$ cat config.mk
export PLATFORM = ihp-sg13g2
export DESIGN_NAME = multi_channel_data_synchronizer
export DESIGN_NICKNAME = d
export VERILOG_FILES = /design/src/rtl/multi_channel_data_synchronizer.sv
export SDC_FILE = /design/constraint.sdc
export NUM_CORES = 1
export LEC_CHECK = 0
export BUFFER_PORTS_ARGS = -buffer_cell sg13g2_buf_4
export CAP_MARGIN = 30
export CORE_MARGIN = 30
export CORE_UTILIZATION = 54
export DETAILED_ROUTE_END_ITERATION = 12
export PLACE_DENSITY_LB_ADDON = 0.08
export SLEW_MARGIN = 20
export SYNTH_ARGS = -nofsm -noshare
export SYNTH_HDL_FRONTEND = slang
export SYNTH_SLANG_ARGS = --single-unit
$ cat constraint.sdc
create_clock -name clk -period 1.5 [get_ports clk]
set_clock_uncertainty 0.2 [all_clocks]
set_input_delay 0.075 -clock clk [delete_from_list [all_inputs] [get_ports clk]]
set_output_delay 0.075 -clock clk [all_outputs]
set_load 0.02 [all_outputs]
$ cat src/rtl/multi_channel_data_synchronizer.sv
// Carries CHANNEL_COUNT asynchronous valid/data buses into clk and serialises them round-robin onto one tagged output bus.
// Optional macro DATA_SYNC_OVERRUN_EN: a word arriving on a still-pending channel is dropped and overrun_error latches.
module multi_channel_data_synchronizer #(
   parameter int STAGE_COUNT   = 2,
   parameter int BUS_WIDTH     = 4,
   parameter int CHANNEL_COUNT = 4
) (
   input  logic                               clk,
   input  logic                               reset,
   input  logic [CHANNEL_COUNT-1:0]           asynchronous_data_valid,
   input  logic [CHANNEL_COUNT*BUS_WIDTH-1:0] asynchronous_data,
   output logic [CHANNEL_COUNT-1:0]           asynchronous_data_ack,
   output logic [BUS_WIDTH-1:0]               synchronous_data,
   output logic [$clog2(CHANNEL_COUNT)-1:0]   synchronous_channel,
   output logic                               synchronous_data_valid,
   output logic [CHANNEL_COUNT-1:0]           overrun_error
);

   localparam int CH_W = $clog2(CHANNEL_COUNT);

   logic [CHANNEL_COUNT-1:0] sync_q [STAGE_COUNT];
   logic [CHANNEL_COUNT-1:0] prev_q;
   logic [CHANNEL_COUNT-1:0] pending_q;
   logic [CHANNEL_COUNT-1:0] pending_d;
   logic [CHANNEL_COUNT-1:0] err_q;
   logic [CHANNEL_COUNT-1:0] err_d;
   logic [BUS_WIDTH-1:0]     hold_q [CHANNEL_COUNT];
   logic [CH_W-1:0]          last_grant_q;
   logic [BUS_WIDTH-1:0]     data_q;
   logic [CH_W-1:0]          chan_q;
   logic                     valid_q;

   logic [CHANNEL_COUNT-1:0] pulse_s;
   logic [CHANNEL_COUNT-1:0] load_s;
   logic [CHANNEL_COUNT-1:0] gnt_oh_s;
   logic [CH_W-1:0]          gnt_idx_s;
   logic [CH_W-1:0]          cand_s;
   logic                     gnt_any_s;

   // Valid synchroniser chains plus the previous-value flop of each channel
   always_ff @(posedge clk or posedge reset) begin
      if (reset) begin
         for (int s = 0; s < STAGE_COUNT; s++) begin
            sync_q[s] <= '0;
         end
         prev_q <= '0;
      end else begin
         sync_q[0] <= asynchronous_data_valid;
         for (int s = 1; s < STAGE_COUNT; s++) begin
            sync_q[s] <= sync_q[s-1];
         end
         prev_q <= sync_q[STAGE_COUNT-1];
      end
   end

   // Round-robin search starting one past the last granted channel
   always_comb begin
      gnt_any_s = 1'b0;
      gnt_idx_s = last_grant_q;
      cand_s    = last_grant_q;
      for (int i = 1; i <= CHANNEL_COUNT; i++) begin
         cand_s = CH_W'((32'(last_grant_q) + 32'(i)) % CHANNEL_COUNT);
         if (!gnt_any_s && pending_q[cand_s]) begin
            gnt_any_s = 1'b1;
            gnt_idx_s = cand_s;
         end else begin
            gnt_any_s = gnt_any_s;
         end
      end
      gnt_oh_s = gnt_any_s ? (CHANNEL_COUNT'(1'b1) << gnt_idx_s) : '0;
   end

   // Capture decision; a capture on the channel being granted is never an overrun
   always_comb begin
      pulse_s   = sync_q[STAGE_COUNT-1] & ~prev_q;
      pending_d = (pending_q & ~gnt_oh_s) | pulse_s;
`ifdef DATA_SYNC_OVERRUN_EN
      load_s    = pulse_s & ~(pending_q & ~gnt_oh_s);
      err_d     = err_q | (pulse_s & pending_q & ~gnt_oh_s);
`else
      load_s    = pulse_s;
      err_d     = '0;
`endif
   end

   // Holding registers, pending flags and the registered output word
   always_ff @(posedge clk or posedge reset) begin
      if (reset) begin
         for (int c = 0; c < CHANNEL_COUNT; c++) begin
            hold_q[c] <= '0;
         end
         pending_q    <= '0;
         err_q        <= '0;
         last_grant_q <= CH_W'(CHANNEL_COUNT - 1);
         data_q       <= '0;
         chan_q       <= '0;
         valid_q      <= 1'b0;
      end else begin
         for (int c = 0; c < CHANNEL_COUNT; c++) begin
            if (load_s[c]) begin
               hold_q[c] <= asynchronous_data[c*BUS_WIDTH +: BUS_WIDTH];
            end
         end
         pending_q <= pending_d;
         err_q     <= err_d;
         valid_q   <= gnt_any_s;
         if (gnt_any_s) begin
            data_q       <= hold_q[gnt_idx_s];
            chan_q       <= gnt_idx_s;
            last_grant_q <= gnt_idx_s;
         end
      end
   end

   assign asynchronous_data_ack  = prev_q;
   assign synchronous_data       = data_q;
   assign synchronous_channel    = chan_q;
   assign synchronous_data_valid = valid_q;
   assign overrun_error          = err_q;

endmodule

======== After elaboration in Yosys (flattened, before gate mapping) ========
Index checks and enable logic that the tools add are counted.
storage, ports and cells
  bits in registers ....................... 41
  input port bits ......................... 22
  word-level logic and storage cells ...... 54
  output and inout port bits .............. 15
operators by class
  shift-type cells ........................ 1
  reduce and logical (&&, ||, !) cells .... 6
  bitwise operators ....................... 6
  mux-type cells .......................... 20
  $lt $le $gt $ge ......................... 5
  add/sub/neg operators ................... 4
operators by type and width
  operator                                                    count
  less-than comparator 2 x 3 -> 1 bit, second input constant  4
  two-way mux 4 bit                                           3
  bitwise AND 4 bit                                           2
  binary-select mux 1 bit (select 2 bit)                      4
  binary-select mux 4 bit (select 2 bit)                      1
  two-way mux 1 bit                                           8
  two-way mux 2 bit                                           4
  inverter 4 bit                                              2
  adder 2 x 1 -> 2 bit, second input constant                 2
  adder 2 bit, second input constant                          2
  OR 4 bit                                                    1
  << shifter 1 x 2 -> 4 bit, first input constant             1
  >= comparator 3 bit, second input constant                  1
  logical AND 1 bit                                           3
  zero test 1 bit                                             3
  inverter 2 -> 3 bit                                         1

======== Logic depth before layout (Yosys ltp) ========
Gate-level depths: netlist of the first run.
  word-level depth ........................ 18
  gate-level depth with buffers ........... 7
  mapped depth without buffers ............ 6

======== Worst setup path before layout of the first run ========
No wires, ideal clock.
  path kind ............................... reg-to-reg
  start point ............................. reg pending_q[3]
  end point ............................... reg data_q[0] (netlist: synchronous_data[0])
  period minus slack after synthesis ...... 1.197 ns
  arrival ................................. 0.881 ns
  stages on the path, launching flop included .. 8
  data required time ...................... 1.184 ns
  path slack .............................. 0.303 ns
  buffers on the path ..................... 2
  library setup time ...................... 0.116 ns
  cell sequence ........................... dfrbpq_1 > nor2_2 > a22oi_1 > buf_4 > buf_8 > nand3_1 > a221oi_1 > or3_1
on the way
  longest elaborated chain between the ends .. 16
  elaborated cells on any way between the ends .. 26
  classes of those cells .................. mux: 19; bitwise: 1; reduce/logical: 6
RTL lines
  item                                                   RTL line  RTL
  from (decl)                                            23        logic [CHANNEL_COUNT-1:0] pending_q;
  from (signal assigned)                                 104       pending_q <= pending_d;
  binary-select mux 1 bit (select 2 bit)                 63        if (!gnt_any_s && pending_q[cand_s]) begin
  two-way mux 1 bit (implied by the code)                63
  two-way mux 1 bit                                      63
  zero test 1 bit                                        63
  logical AND 1 bit                                      63
  two-way mux 1 bit                                      63
  zero test 1 bit                                        63
  logical AND 1 bit                                      63
  two-way mux 1 bit                                      63
  zero test 1 bit                                        63
  logical AND 1 bit                                      63
  two-way mux 2 bit                                      63
  inverter 2 -> 3 bit (implied by the code)              108       data_q <= hold_q[gnt_idx_s];
  binary-select mux 4 bit (select 2 bit)                 108
  two-way mux 4 bit (implied by the code) (2 in series)  108
  to (signal assigned)                                   108
  to (decl)                                              29        logic [BUS_WIDTH-1:0] data_q;
Parallel ways exist; a longest one is shown, timed or not. The select of a mux whose other input is x is not followed.
A chain may end at the register's enable or synchronous reset.

======== Final worst setup path of the first run ========
  start point ............................. reg pending_q[3]
  end point ............................... reg data_q[2] (netlist: synchronous_data[2])
The elaborated chain is that of the path after synthesis.

==> out/metrics.cfg, run 1 <==
[timing]
final_hold_viol_count = 0
max_slew_margin_pct = 87.9
layout_min_cycle_time_ns = 1.42
rsz0062_at_grt = no
fmax_mhz = 705
fin_crit_sh_pct = 94.6
drv_fanout = 0
tightest_slew_ns = 0.303
final.setup.tns_ns = 0
setup_viol = 0
timing.final.ws_setup_ns = 0.0811
slew_violations = 0

[placement]
place_area_um2 = 3660
dp_hpwl_um = 4450
port_buffers = 32
gp_congestion = 0.511
pre_cts_ws_ns = 0.0601

[worst_setup_path]
critPathTopFamily = compound AO/OA/AOI/OAI gates
path_cells = nor2_2 -> a22oi_1 -> buf_8 -> buf_8 -> a21o_1 -> a21oi_1 -> or3_1
crit_slowest_cell = dfrbpq_1
crit_buf_inv = 2
cp_common_cell = buf_8
worstSetupPathType = reg -> reg
worstPathArrival_ns = 1.33
critPathMaxFanout = 8
worst_setup_path_start_kind = register
end_kind = register
cpPeakStageDelay_ns = 0.26
required_ns = 1.41

[global_routing]
grt_busiest_layer = Metal2
use_metal3_pct = 7.51
metal4_usage_pct = 0
antenna_found_initial = 0
grt_max_degree = 9
globalRouteTotalUtil_pct = 4.59
grt_use_metal2_pct = 11.3
grt_pass1_wl_um = 9130
gr-total-overflow = 0
grt_pass1_vias = 1428

[status]
status = complete, no violations

[cells_and_area]
layout-drive-gt1-share_pct = 21.1
fillers = 251
area_growth_pct = 32.5
layout.nets = 249
antenna_cells = 0
fin_area_um2 = 4210
regArea_um2 = 2010
multi_input_area_um2 = 963

[clock_tree]
cts_tree = done
clk_latency_ns = 0.23
cts.sinks = 41
ctsResizeCount = 0
htree_levels = 3
path_clk_slew_ns = 0.04
cts_root_buf = buf_4
cts-buffers-inserted = 9
clockBufferDepth = 2

[routing]
routed_via_density = 5.66
initialDrtViolationCount = 54
drc = 0
via_count = 1312
ant_nets = 0
dr.pass1.iters = 4
post_drt_wl_per_cell_um = 25.0
routed_wl_um = 5800

[power_and_ir_drop]
clockPowerShare_pct = 14.1
seqPwrFrac_pct = 55.1
switchingPower_w = 0.000882
p_int_w = 0.00257
peakVddDrop_mv = 7.94
power_density_nw_per_um2 = 822
p_comb_share_pct = 30.8
swShare_pct = 25.5
leakage_nw = 133

[synth]
synth_common_cells = dfrbpq_1 (41), nand2_1 (12), o21ai_1 (12), inv_1 (11)
synth.avg_cell_area_um2 = 20.6
synth_area_leaders = dfrbpq_1 (63%), mux2_1 (4.6%), a21o_1 (3.6%)
synth_ff_type = dfrbpq_1
synth-seq-area-share_pct = 63.3
syn_inst = 154
yosysUniqueCellTypes = 27
synth_top_area_share_pct = 63.3
synth_top_cell_by_area = dfrbpq_1
synthesis.area_um2 = 3180
yosysMostFrequentCell = dfrbpq_1
synth_warnings = 1
ys_ff_latch = 41

[worst_hold_path]
hold_path.class = reg -> reg

[die]
die_w_um = 137
start_util_pct = 55.0
tap_cells = 0
core_um2 = 5770
fp.dieH_um = 137
ioPinCount = 37
core.rowCount = 20
fp.dieArea_um2 = 18700

[run]
max-cap-violations = 0

-- power groups by stage --
| stage | sequential [W] | clock [W] | combinational (W) |
|---|---|---|---|
| floorplan | 0.00194 | 0 | 0.000717 |
| global placement | 0.00191 | 0 | 0.000970 |
| detailed placement | 0.00192 | 0 | 0.00101 |
| CTS | 0.00191 | 0.000497 | 0.00105 |
| global route | 0.00192 | 0.000536 | 0.00116 |
| finish | 0.00190 | 0.000485 | 0.00107 |
-- cell usage in the layout (no fill, tap or decap), types with 2 or more instances in the layout --
| cell | instances |
|---|---|
| dfrbpq_1 | 41 |
| nand3b_1 | 2 |
| a221oi_1 | 4 |
| nand3_1 | 9 |
| o21ai_1 | 12 |
| buf_4 | 41 |
| and2_1 | 7 |
| mux2_1 | 8 |
| a21oi_1 | 5 |
| tielo | 4 |
| or3_1 | 4 |
| buf_1 | 11 |
| inv_1 | 18 |
| nand2b_1 | 4 |
| a21o_1 | 9 |
| buf_8 | 2 |
| dlygate4sd3_1 | 22 |
| nor2_2 | 2 |
| nand2_1 | 12 |
| nor2b_1 | 6 |
| buf_2 | 2 |
-- worst register-to-register path: stages (launching register included) --
cell      delay, ns
dfrbpq_1       0.26
nor2_2         0.10
a22oi_1        0.21
buf_8          0.14
buf_8          0.08
a21o_1         0.10
a21oi_1        0.08
or3_1          0.14
-- per-stage QoR --
| stage | instances | hold slack, ns | util [%] | total power, W |
|---|---|---|---|---|
| floorplan | 157 | -0.0928 | - | 0.00265 |
| global placement | 192 | -0.0322 | 63.5 | 0.00288 |
| detailed placement | 192 | -0.0322 | 63.5 | 0.00293 |
| CTS | 230 | 0.00390 | 72.6 | 0.00346 |
| global route | 232 | 0.00804 | 72.9 | 0.00362 |
| finish | 232 | 0.000772 | 72.9 | 0.00346 |
-- flip-flops by register name (all words and copies together) (netlist names) --
register and cells:
hold_q 16, synchronous_channel 2, pending_q 4, last_grant_q 2, asynchronous_data_ack 4, sync_q 8
synchronous_data_valid 1, synchronous_data 4
-- worst paths after layout --
path | from | endpoint | slack [ns] | cells after the start
hold / removal | sync_q[4]$_DFF_PP0_ | sync_q[0]$_DFF_PP0_ | 0.0008 | 0
min in group asynchronous | reset | asynchronous_data_ack[2]$_DFF_PP0_ | 0.27 | 3
max in group asynchronous | reset | sync_q[1]$_DFF_PP0_ | 0.37 | 5
hold reg to reg | sync_q[4]$_DFF_PP0_ | sync_q[0]$_DFF_PP0_ | 0.0008 | 0
setup reg to reg | pending_q[3]$_DFF_PP0_ | synchronous_data[2]$_DFFE_PP0P_ | 0.08 | 7
setup / recovery | pending_q[3]$_DFF_PP0_ | synchronous_data[2]$_DFFE_PP0P_ | 0.08 | 7
-- cell type report --
| class | instances | share of cell area, % |
|---|---|---|
| Multi-Input combinational cell | 90 | 22.9 |
| Sequential cell | 41 | 47.8 |
| Inverter | 12 | 1.60 |
| Timing Repair Buffer | 69 | 23.0 |
| Tie cell | 4 | 0.690 |
| Clock inverter | 7 | 0.906 |
| Clock buffer | 9 | 3.11 |
-- timing repair --
item | CTS | global route
hold buffers | 22 | 0
endpoints found under the hold margin | 22 | 0
endpoints found under the setup margin | 0 | 5
setup buffers | 0 | 2
-- metal layers --
metal   part of all wire [%]  wire length, um
Metal3                    45             2590
Metal2                    53             3080
Metal5                     0                0
Metal4                   2.2              127
-- cell families (layout without fill, tap and decap cells) --
group           after synthesis  after routing  share of synthesized area (%)
buf+inv                      22             97                           6.17
other cells                   1              4                          0.229
mux                           9              9                           5.20
simple gates                 50             50                           14.5
compound gates               31             31                           10.6
flops                        41             41                           63.3
Note: power is estimated with default switching activity, not from simulation.
==> run 2, diff against run 1 <==
--- a/config.mk
+++ b/config.mk
@@ -5,10 +5,12 @@
 export SDC_FILE = /design/constraint.sdc
 export NUM_CORES = 1
 export LEC_CHECK = 0
+export ABC_AREA = 1
 export BUFFER_PORTS_ARGS = -buffer_cell sg13g2_buf_4
 export CAP_MARGIN = 30
 export CORE_MARGIN = 30
 export CORE_UTILIZATION = 54
+export CTS_BUF_LIST = sg13g2_buf_16
 export DETAILED_ROUTE_END_ITERATION = 12
 export PLACE_DENSITY_LB_ADDON = 0.08
 export SLEW_MARGIN = 20
==> run 2 against run 1 <==
  * The flow now finishes with violations (setup timing)
  * Critical endpoint is now synchronous_data[3]$_DFFE_PP0P_
  * Worst hold slack improved by 0.0098 ns
  * Maximum frequency fell by 16%
  * Synthesized cell count rose by 12%
  * Via count rose by 19%
  * Register-to-register slack got worse by 0.27 ns
==> out/metrics.cfg, run 2 <==
[status]
status = finished with violations
failed_checks = setup timing

[synth]
yosysUniqueCellTypes = 17  ; -37%
synth-seq-area-share_pct = 61.6  ; -1.7 points
synth_area_leaders = dfrbpq_1 (62%), mux2_1 (8.9%), nand2_1 (6.7%)
synthesis.area_um2 = 3260  ; +2.7%
synth_top_cell_by_area = dfrbpq_1
synth_top_area_share_pct = 61.6  ; -1.7 points
ys_ff_latch = 41  ; unchanged
syn_inst = 173  ; +12%
yosysMostFrequentCell = dfrbpq_1
synth_ff_type = dfrbpq_1
synth_warnings = 1  ; unchanged
synth_common_cells = dfrbpq_1 (41), nand2_1 (30), nand3_1 (17), mux2_1 (16), nor2_1 (15)
synth.avg_cell_area_um2 = 18.8  ; -8.6%

[global_routing]
globalRouteTotalUtil_pct = 5.18  ; +0.58 points
grt_pass1_wl_um = 10800  ; +19%
grt_pass1_vias = 1573  ; +10%
grt_max_degree = 9  ; unchanged
gr-total-overflow = 0  ; unchanged
antenna_found_initial = 0  ; unchanged

[worst_setup_path]
worstPathArrival_ns = 1.52  ; +0.19 ns
end_kind = register
worst_setup_path_start_kind = register
critPathMaxFanout = 6  ; -2
crit_start = last_grant_q[0]$_DFFE_PP1P_
worstSetupPathType = reg -> reg
required_ns = 1.34  ; -0.07 ns
r2r_start = last_grant_q[0]$_DFFE_PP1P_

[cells_and_area]
antenna_cells = 0  ; unchanged
utilization_pct = 84.4  ; +12 points
final_cell_mix = dfrbpq_1 (39), buf_4 (34), buf_1 (31)
top_register = hold_q
area_growth_pct = 51.3
fin_area_um2 = 4930  ; +17%
layout-drive-gt1-share_pct = 27.7  ; +6.5 points
final_common_cell = dfrbpq_1
largest_reg_flops = 16  ; unchanged
fin_cells = 282  ; +22%
layout.nets = 299  ; +20%
reg_top3 = hold_q: 16 flops, sync_q: 8 flops
fillers = 185  ; -26%

[clock_tree]
cts-buffers-inserted = 9  ; unchanged
cts.sinks = 41  ; unchanged
cts_root_buf = buf_16
cts_tree = done
clockBufferDepth = 2  ; unchanged
htree_levels = 3  ; unchanged
path_clk_slew_ns = 0.02  ; -0.02 ns
clk_latency_ns = 0.16  ; -0.07 ns

[timing]
tightest_slew_ns = 0.232  ; -0.0711 ns
setup_viol = 7  ; +7
final_hold_viol_count = 0  ; unchanged
max_slew_margin_pct = 90.8  ; +2.8 points
fmax_mhz = 593  ; -16%
rsz0062_at_grt = yes
layout_min_cycle_time_ns = 1.68  ; +0.266 ns
timing.final.ws_setup_ns = -0.185  ; -0.266 ns
drv_fanout = 0  ; unchanged
slew_violations = 0  ; unchanged
fin_crit_sh_pct = 112  ; +18 points

[routing]
routed_via_density = 5.54  ; -2.0%
ant_nets = 0  ; unchanged
via_count = 1563  ; +19%
initialDrtViolationCount = 62  ; +15%
drc = 0  ; unchanged
post_drt_wl_per_cell_um = 26.0  ; +4.2%
dr.pass1.iters = 4  ; unchanged
routed_wl_um = 7340  ; +27%

[run]
max-cap-violations = 0  ; unchanged

[placement]
dp.cells = 220  ; +15%
port_buffers = 32  ; unchanged
dp_hpwl_um = 4630  ; +4.0%
gp_congestion = 0.516  ; +0.84%
place_area_um2 = 3830  ; +4.5%

[worst_hold_path]
min-delay-start = sync_q[2]$_DFF_PP0_
hold_path.class = reg -> reg

[die]
core.rowCount = 20  ; unchanged
ioPinCount = 37  ; unchanged
fp.dieArea_um2 = 19000  ; +1.5%
fp.dieH_um = 138  ; +0.75%
tap_cells = 0  ; unchanged
die_w_um = 138  ; +0.75%
core_um2 = 5840  ; +1.3%
start_util_pct = 55.8  ; +0.78 points

run 2: cell count changes in the layout (fill, tap and decap cells not counted), sizes merged, moves of 5 or more:
cell,delta
a21o,-9
buf,+24
nor2,+15
nand3,+8
nor2b,+5
nand2,+24
and2,-7
mux2,+7
o21ai,-8
run 2: cell type report:
class	count	area [um2]	area share [%]
Inverter	11	63.5	1.29
Clock buffer	9	408	8.28
Tie cell	4	29.0	0.589
Multi-Input combinational cell	115	1190	24.1
Timing Repair Buffer	95	1190	24.2
Sequential cell	41	2010	40.8
Clock inverter	7	38.1	0.773
run 2: final timing paths:
| check | cells past startpoint | end | slack [ns] |
|---|---|---|---|
| max in group asynchronous | 4 | last_grant_q[1]$_DFFE_PP1P_ | 0.70 |
| hold / removal | 0 | asynchronous_data_ack[2]$_DFF_PP0_ | 0.01 |
| setup reg to reg | 14 | synchronous_data[3]$_DFFE_PP0P_ | -0.18 |
| setup / recovery | 14 | synchronous_data[3]$_DFFE_PP0P_ | -0.18 |
| min in group asynchronous | 3 | hold_q[10]$_DFFE_PP0P_ | 0.16 |
| hold reg to reg | 0 | asynchronous_data_ack[2]$_DFF_PP0_ | 0.01 |
run 2: what timing repair did:
action	in CTS	in global routing
endpoints found under the hold margin	24	0
hold buffers	24	0
pin swaps	10	10
endpoints found under the setup margin	5	10
gates resized for setup	20	5
setup buffers	9	14
run 2: metrics by stage:
step           worst slack, ns    TNS, ns  hold slack, ns
5_1_grt                 -0.266      -1.43          0.0152
2_1_floorplan            0.118          0         -0.0928
3_5_place_dp           -0.0895     -0.317         -0.0317
4_1_cts              -0.000659  -0.000659          0.0102
3_3_place_gp           -0.0279    -0.0279         -0.0323
6_report                -0.185     -0.777          0.0105
run 2: critical path, stage by stage, from the launching register on:
cell      delay, ns
dfrbpq_2       0.23
buf_8          0.10
nor2_2         0.03
nor2_2         0.08
nand2_2        0.09
nand3_1        0.06
buf_4          0.10
nand2_2        0.07
nand2_2        0.04
nand2_2        0.08
buf_1          0.11
nor2_2         0.12
a21oi_1        0.10
nor2b_1        0.11
nor2_1         0.05
run 2: kinds of logic (layout without fill, tap and decap cells):
family | after synthesis | after routing | synth area share [%]
mux | 16 | 16 | 8.90
buf+inv | 16 | 122 | 3.45
flops | 41 | 41 | 61.6
other cells | 1 | 4 | 0.223
compound gates | 9 | 9 | 2.50
simple gates | 89 | 89 | 22.9
xor+xnor | 1 | 1 | 0.445
run 2: per-layer routing:
layer	track usage, %	wire length, um	vias up
Metal1	-	-	805
Metal2	14.1	4140	686
Metal3	7.19	2760	72
Metal4	0.212	436	0
Metal5	0	0	-
Power of run 2 is not shown: default switching activity piles up to over one toggle a cycle in this logic, so the estimate is an artifact.
==> run 3, diff against run 2 <==
--- a/config.mk
+++ b/config.mk
@@ -9,7 +9,7 @@
 export BUFFER_PORTS_ARGS = -buffer_cell sg13g2_buf_4
 export CAP_MARGIN = 30
 export CORE_MARGIN = 30
-export CORE_UTILIZATION = 54
+export CORE_UTILIZATION = 28
 export CTS_BUF_LIST = sg13g2_buf_16
 export DETAILED_ROUTE_END_ITERATION = 12
 export PLACE_DENSITY_LB_ADDON = 0.08
==> run 3 against run 2 <==
  * Non-clock buffer count decreased by 7
  * Worst hold slack got worse by 0.0054 ns
  * Wire length decreased by 11%
  * Via count decreased by 11%
  * Critical path type unchanged
  * The flow still finishes with violations (setup timing)
  * Global-route usage decreased by 1.9 points
  * Critical path depth increased by 1
  * Sequential share of layout area increased by 0.53 points
  * Cell count decreased by 2.5%
  * First-iteration DRC count decreased by 9.7%
  * Setup slack improved by 0.15 ns
==> out/metrics.cfg, run 3 (synthesis results as in run 2) <==
[status]
status = finished with violations
failed_checks = setup timing

[timing]
fmax_mhz = 651  ; +9.6%
setup_viol = 4  ; -3
final_hold_viol_count = 0  ; unchanged
fin_crit_sh_pct = 102  ; -9.9 points
layout_min_cycle_time_ns = 1.54  ; -0.148 ns
tightest_slew_ns = 0.217  ; -0.0148 ns
drv_fanout = 0  ; unchanged
final.setup.tns_ns = -0.125  ; +0.652 ns
timing.final.ws_setup_ns = -0.0368  ; +0.148 ns
slew_violations = 0  ; unchanged
rsz0062_at_grt = yes
max_slew_margin_pct = 91.3  ; +0.59 points

[clock_tree]
htree_levels = 3  ; unchanged
cts.sinks = 41  ; unchanged
path_clk_slew_ns = 0.02  ; about the same
clockBufferDepth = 2  ; unchanged
cts_tree = done
cts-buffers-inserted = 9  ; unchanged
cts_root_buf = buf_16
clk_latency_ns = 0.16  ; about the same

[placement]
port_buffers = 32  ; unchanged
dp_hpwl_um = 5150  ; +11%
place_area_um2 = 3900  ; +2.0%
gp_congestion = 0.514  ; -0.33%
pre_cts_ws_ns = -0.145  ; -0.0551 ns

[cells_and_area]
utilization_pct = 42.8  ; -42 points
final_common_cell = dfrbpq_1
antenna_cells = 0  ; unchanged
area_growth_pct = 49.3
multi_input_area_um2 = 1180  ; -0.76%
fillers = 683  ; +270%
fin_area_um2 = 4870  ; -1.3%
top_register = hold_q
layout-drive-gt1-share_pct = 26.9  ; -0.75 points
reg_top3 = hold_q: 16 flops, sync_q: 8 flops
final_cell_mix = dfrbpq_1 (39), buf_4 (33), buf_1 (25)
largest_reg_flops = 16  ; unchanged
layout.nets = 292  ; -2.3%
regArea_um2 = 2010  ; unchanged

[routing]
ant_nets = 0  ; unchanged
dr_wl_metal3_um = 2860  ; +3.5%
via_count = 1394  ; -11%
routed_wl_um = 6540  ; -11%
wl_metal2_um = 3590  ; -13%
dr.pass1.iters = 4  ; unchanged
routed_via_density = 5.07  ; -8.5%
drc = 0  ; unchanged
post_drt_wl_per_cell_um = 23.8  ; -8.7%
routed.top_layer = Metal4
initialDrtViolationCount = 56  ; -9.7%
dr_wl_metal4_um = 89  ; -80%

[worst_setup_path]
end_kind = register
crit_buf_inv = 2  ; -1
cpPeakStageDelay_ns = 0.21  ; -0.02 ns
worst_setup_path_start_kind = register
path_cells = inv_2 -> nand2_1 -> nand2_2 -> nand2_2 -> nand2_1 -> nor2b_1 -> nor2_1 -> nor2_1 -> nand2_2 -> buf_1 -> nor2_2 -> nand2_1 -> nand3_1 -> nor2b_1 -> nor2_1
critPathTopFamily = simple AND/OR/NAND/NOR gates
crit_slowest_cell = dfrbpq_2
worstPathArrival_ns = 1.38  ; -0.14 ns
worstSetupPathType = reg -> reg
critPathMaxFanout = 6  ; unchanged
required_ns = 1.34  ; about the same

[die]
core.rowCount = 28  ; +40%
fp.dieH_um = 168  ; +22%
start_util_pct = 28.7  ; -27 points
tap_cells = 0  ; unchanged
core_um2 = 11400  ; +95%
fp.dieArea_um2 = 28200  ; +49%
die_w_um = 168  ; +22%
ioPinCount = 37  ; unchanged

[global_routing]
globalRouteTotalUtil_pct = 3.31  ; -1.9 points
gr-total-overflow = 0  ; unchanged
grt_max_degree = 9  ; unchanged
grt_pass1_wl_um = 10200  ; -6.1%
antenna_found_initial = 0  ; unchanged
grt_pass1_vias = 1562  ; -0.70%

[run]
max-cap-violations = 0  ; unchanged

[worst_hold_path]
hold_path.class = reg -> reg

==> run 3: cell count changes in the layout (fill, tap and decap cells not counted), sizes merged <==
| cell | change |
|---|---|
| buf | -7 |
==> run 3: cell type report <==
type                       instances  share of cell area [%]
sequential                        41                    41.3
multi-input combinational        115                    24.2
timing repair buffer              88                    23.3
clock buffer                       9                    8.39
inverter                          11                    1.38
clock inverter                     7                   0.783
tie                                4                   0.596
==> run 3: worst reg2reg max path, stage by stage (launching register included) <==
cell and delay [ns]:
dfrbpq_2 0.21, inv_2 0.07, nand2_1 0.05, nand2_2 0.06
nand2_2 0.06, nand2_1 0.07, nor2b_1 0.06, nor2_1 0.04
nor2_1 0.08, nand2_2 0.11, buf_1 0.10, nor2_2 0.10
nand2_1 0.07, nand3_1 0.05, nor2b_1 0.04, nor2_1 0.04
==> run 3: per-stage QoR <==
stage	std cells	hold slack, ns
after detailed placement	230	-0.0329
after global placement	230	-0.0327
final	275	0.00512
after CTS	272	0.00851
after global routing	275	0.0127
after floorplan	176	-0.0928
==> run 3: timing repair <==
item                                   4_1_cts  5_1_grt
setup endpoints to repair                    9       10
pin swaps                                    4        4
hold buffers                                24        0
setup buffers                                2        3
endpoints found under the hold margin       24        0
resized for setup                           13        7
==> run 3: path summary, 6_finish.rpt <==
kind,from,end,slack (ns),depth (start not counted)
worst max-delay path,last_grant_q[0]$_DFFE_PP1P_,synchronous_data[3]$_DFFE_PP0P_,-0.04,15
worst min-delay path,sync_q[2]$_DFF_PP0_,asynchronous_data_ack[2]$_DFF_PP0_,0.005,0
worst max register to register,last_grant_q[0]$_DFFE_PP1P_,synchronous_data[3]$_DFFE_PP0P_,-0.04,15
worst min register to register,sync_q[2]$_DFF_PP0_,asynchronous_data_ack[2]$_DFF_PP0_,0.005,0
max in group asynchronous,reset,pending_q[0]$_DFF_PP0_,0.64,4
min in group asynchronous,reset,hold_q[12]$_DFFE_PP0P_,0.09,2
==> run 3: routing by layer <==
metal / up-vias / track usage (%)
Metal2: 590 / 8.02
Metal4: 0 / 0
Metal3: 18 / 5.50
Metal5: - / 0
Metal1: 786 / -
Power of run 3 is left out for the same reason.
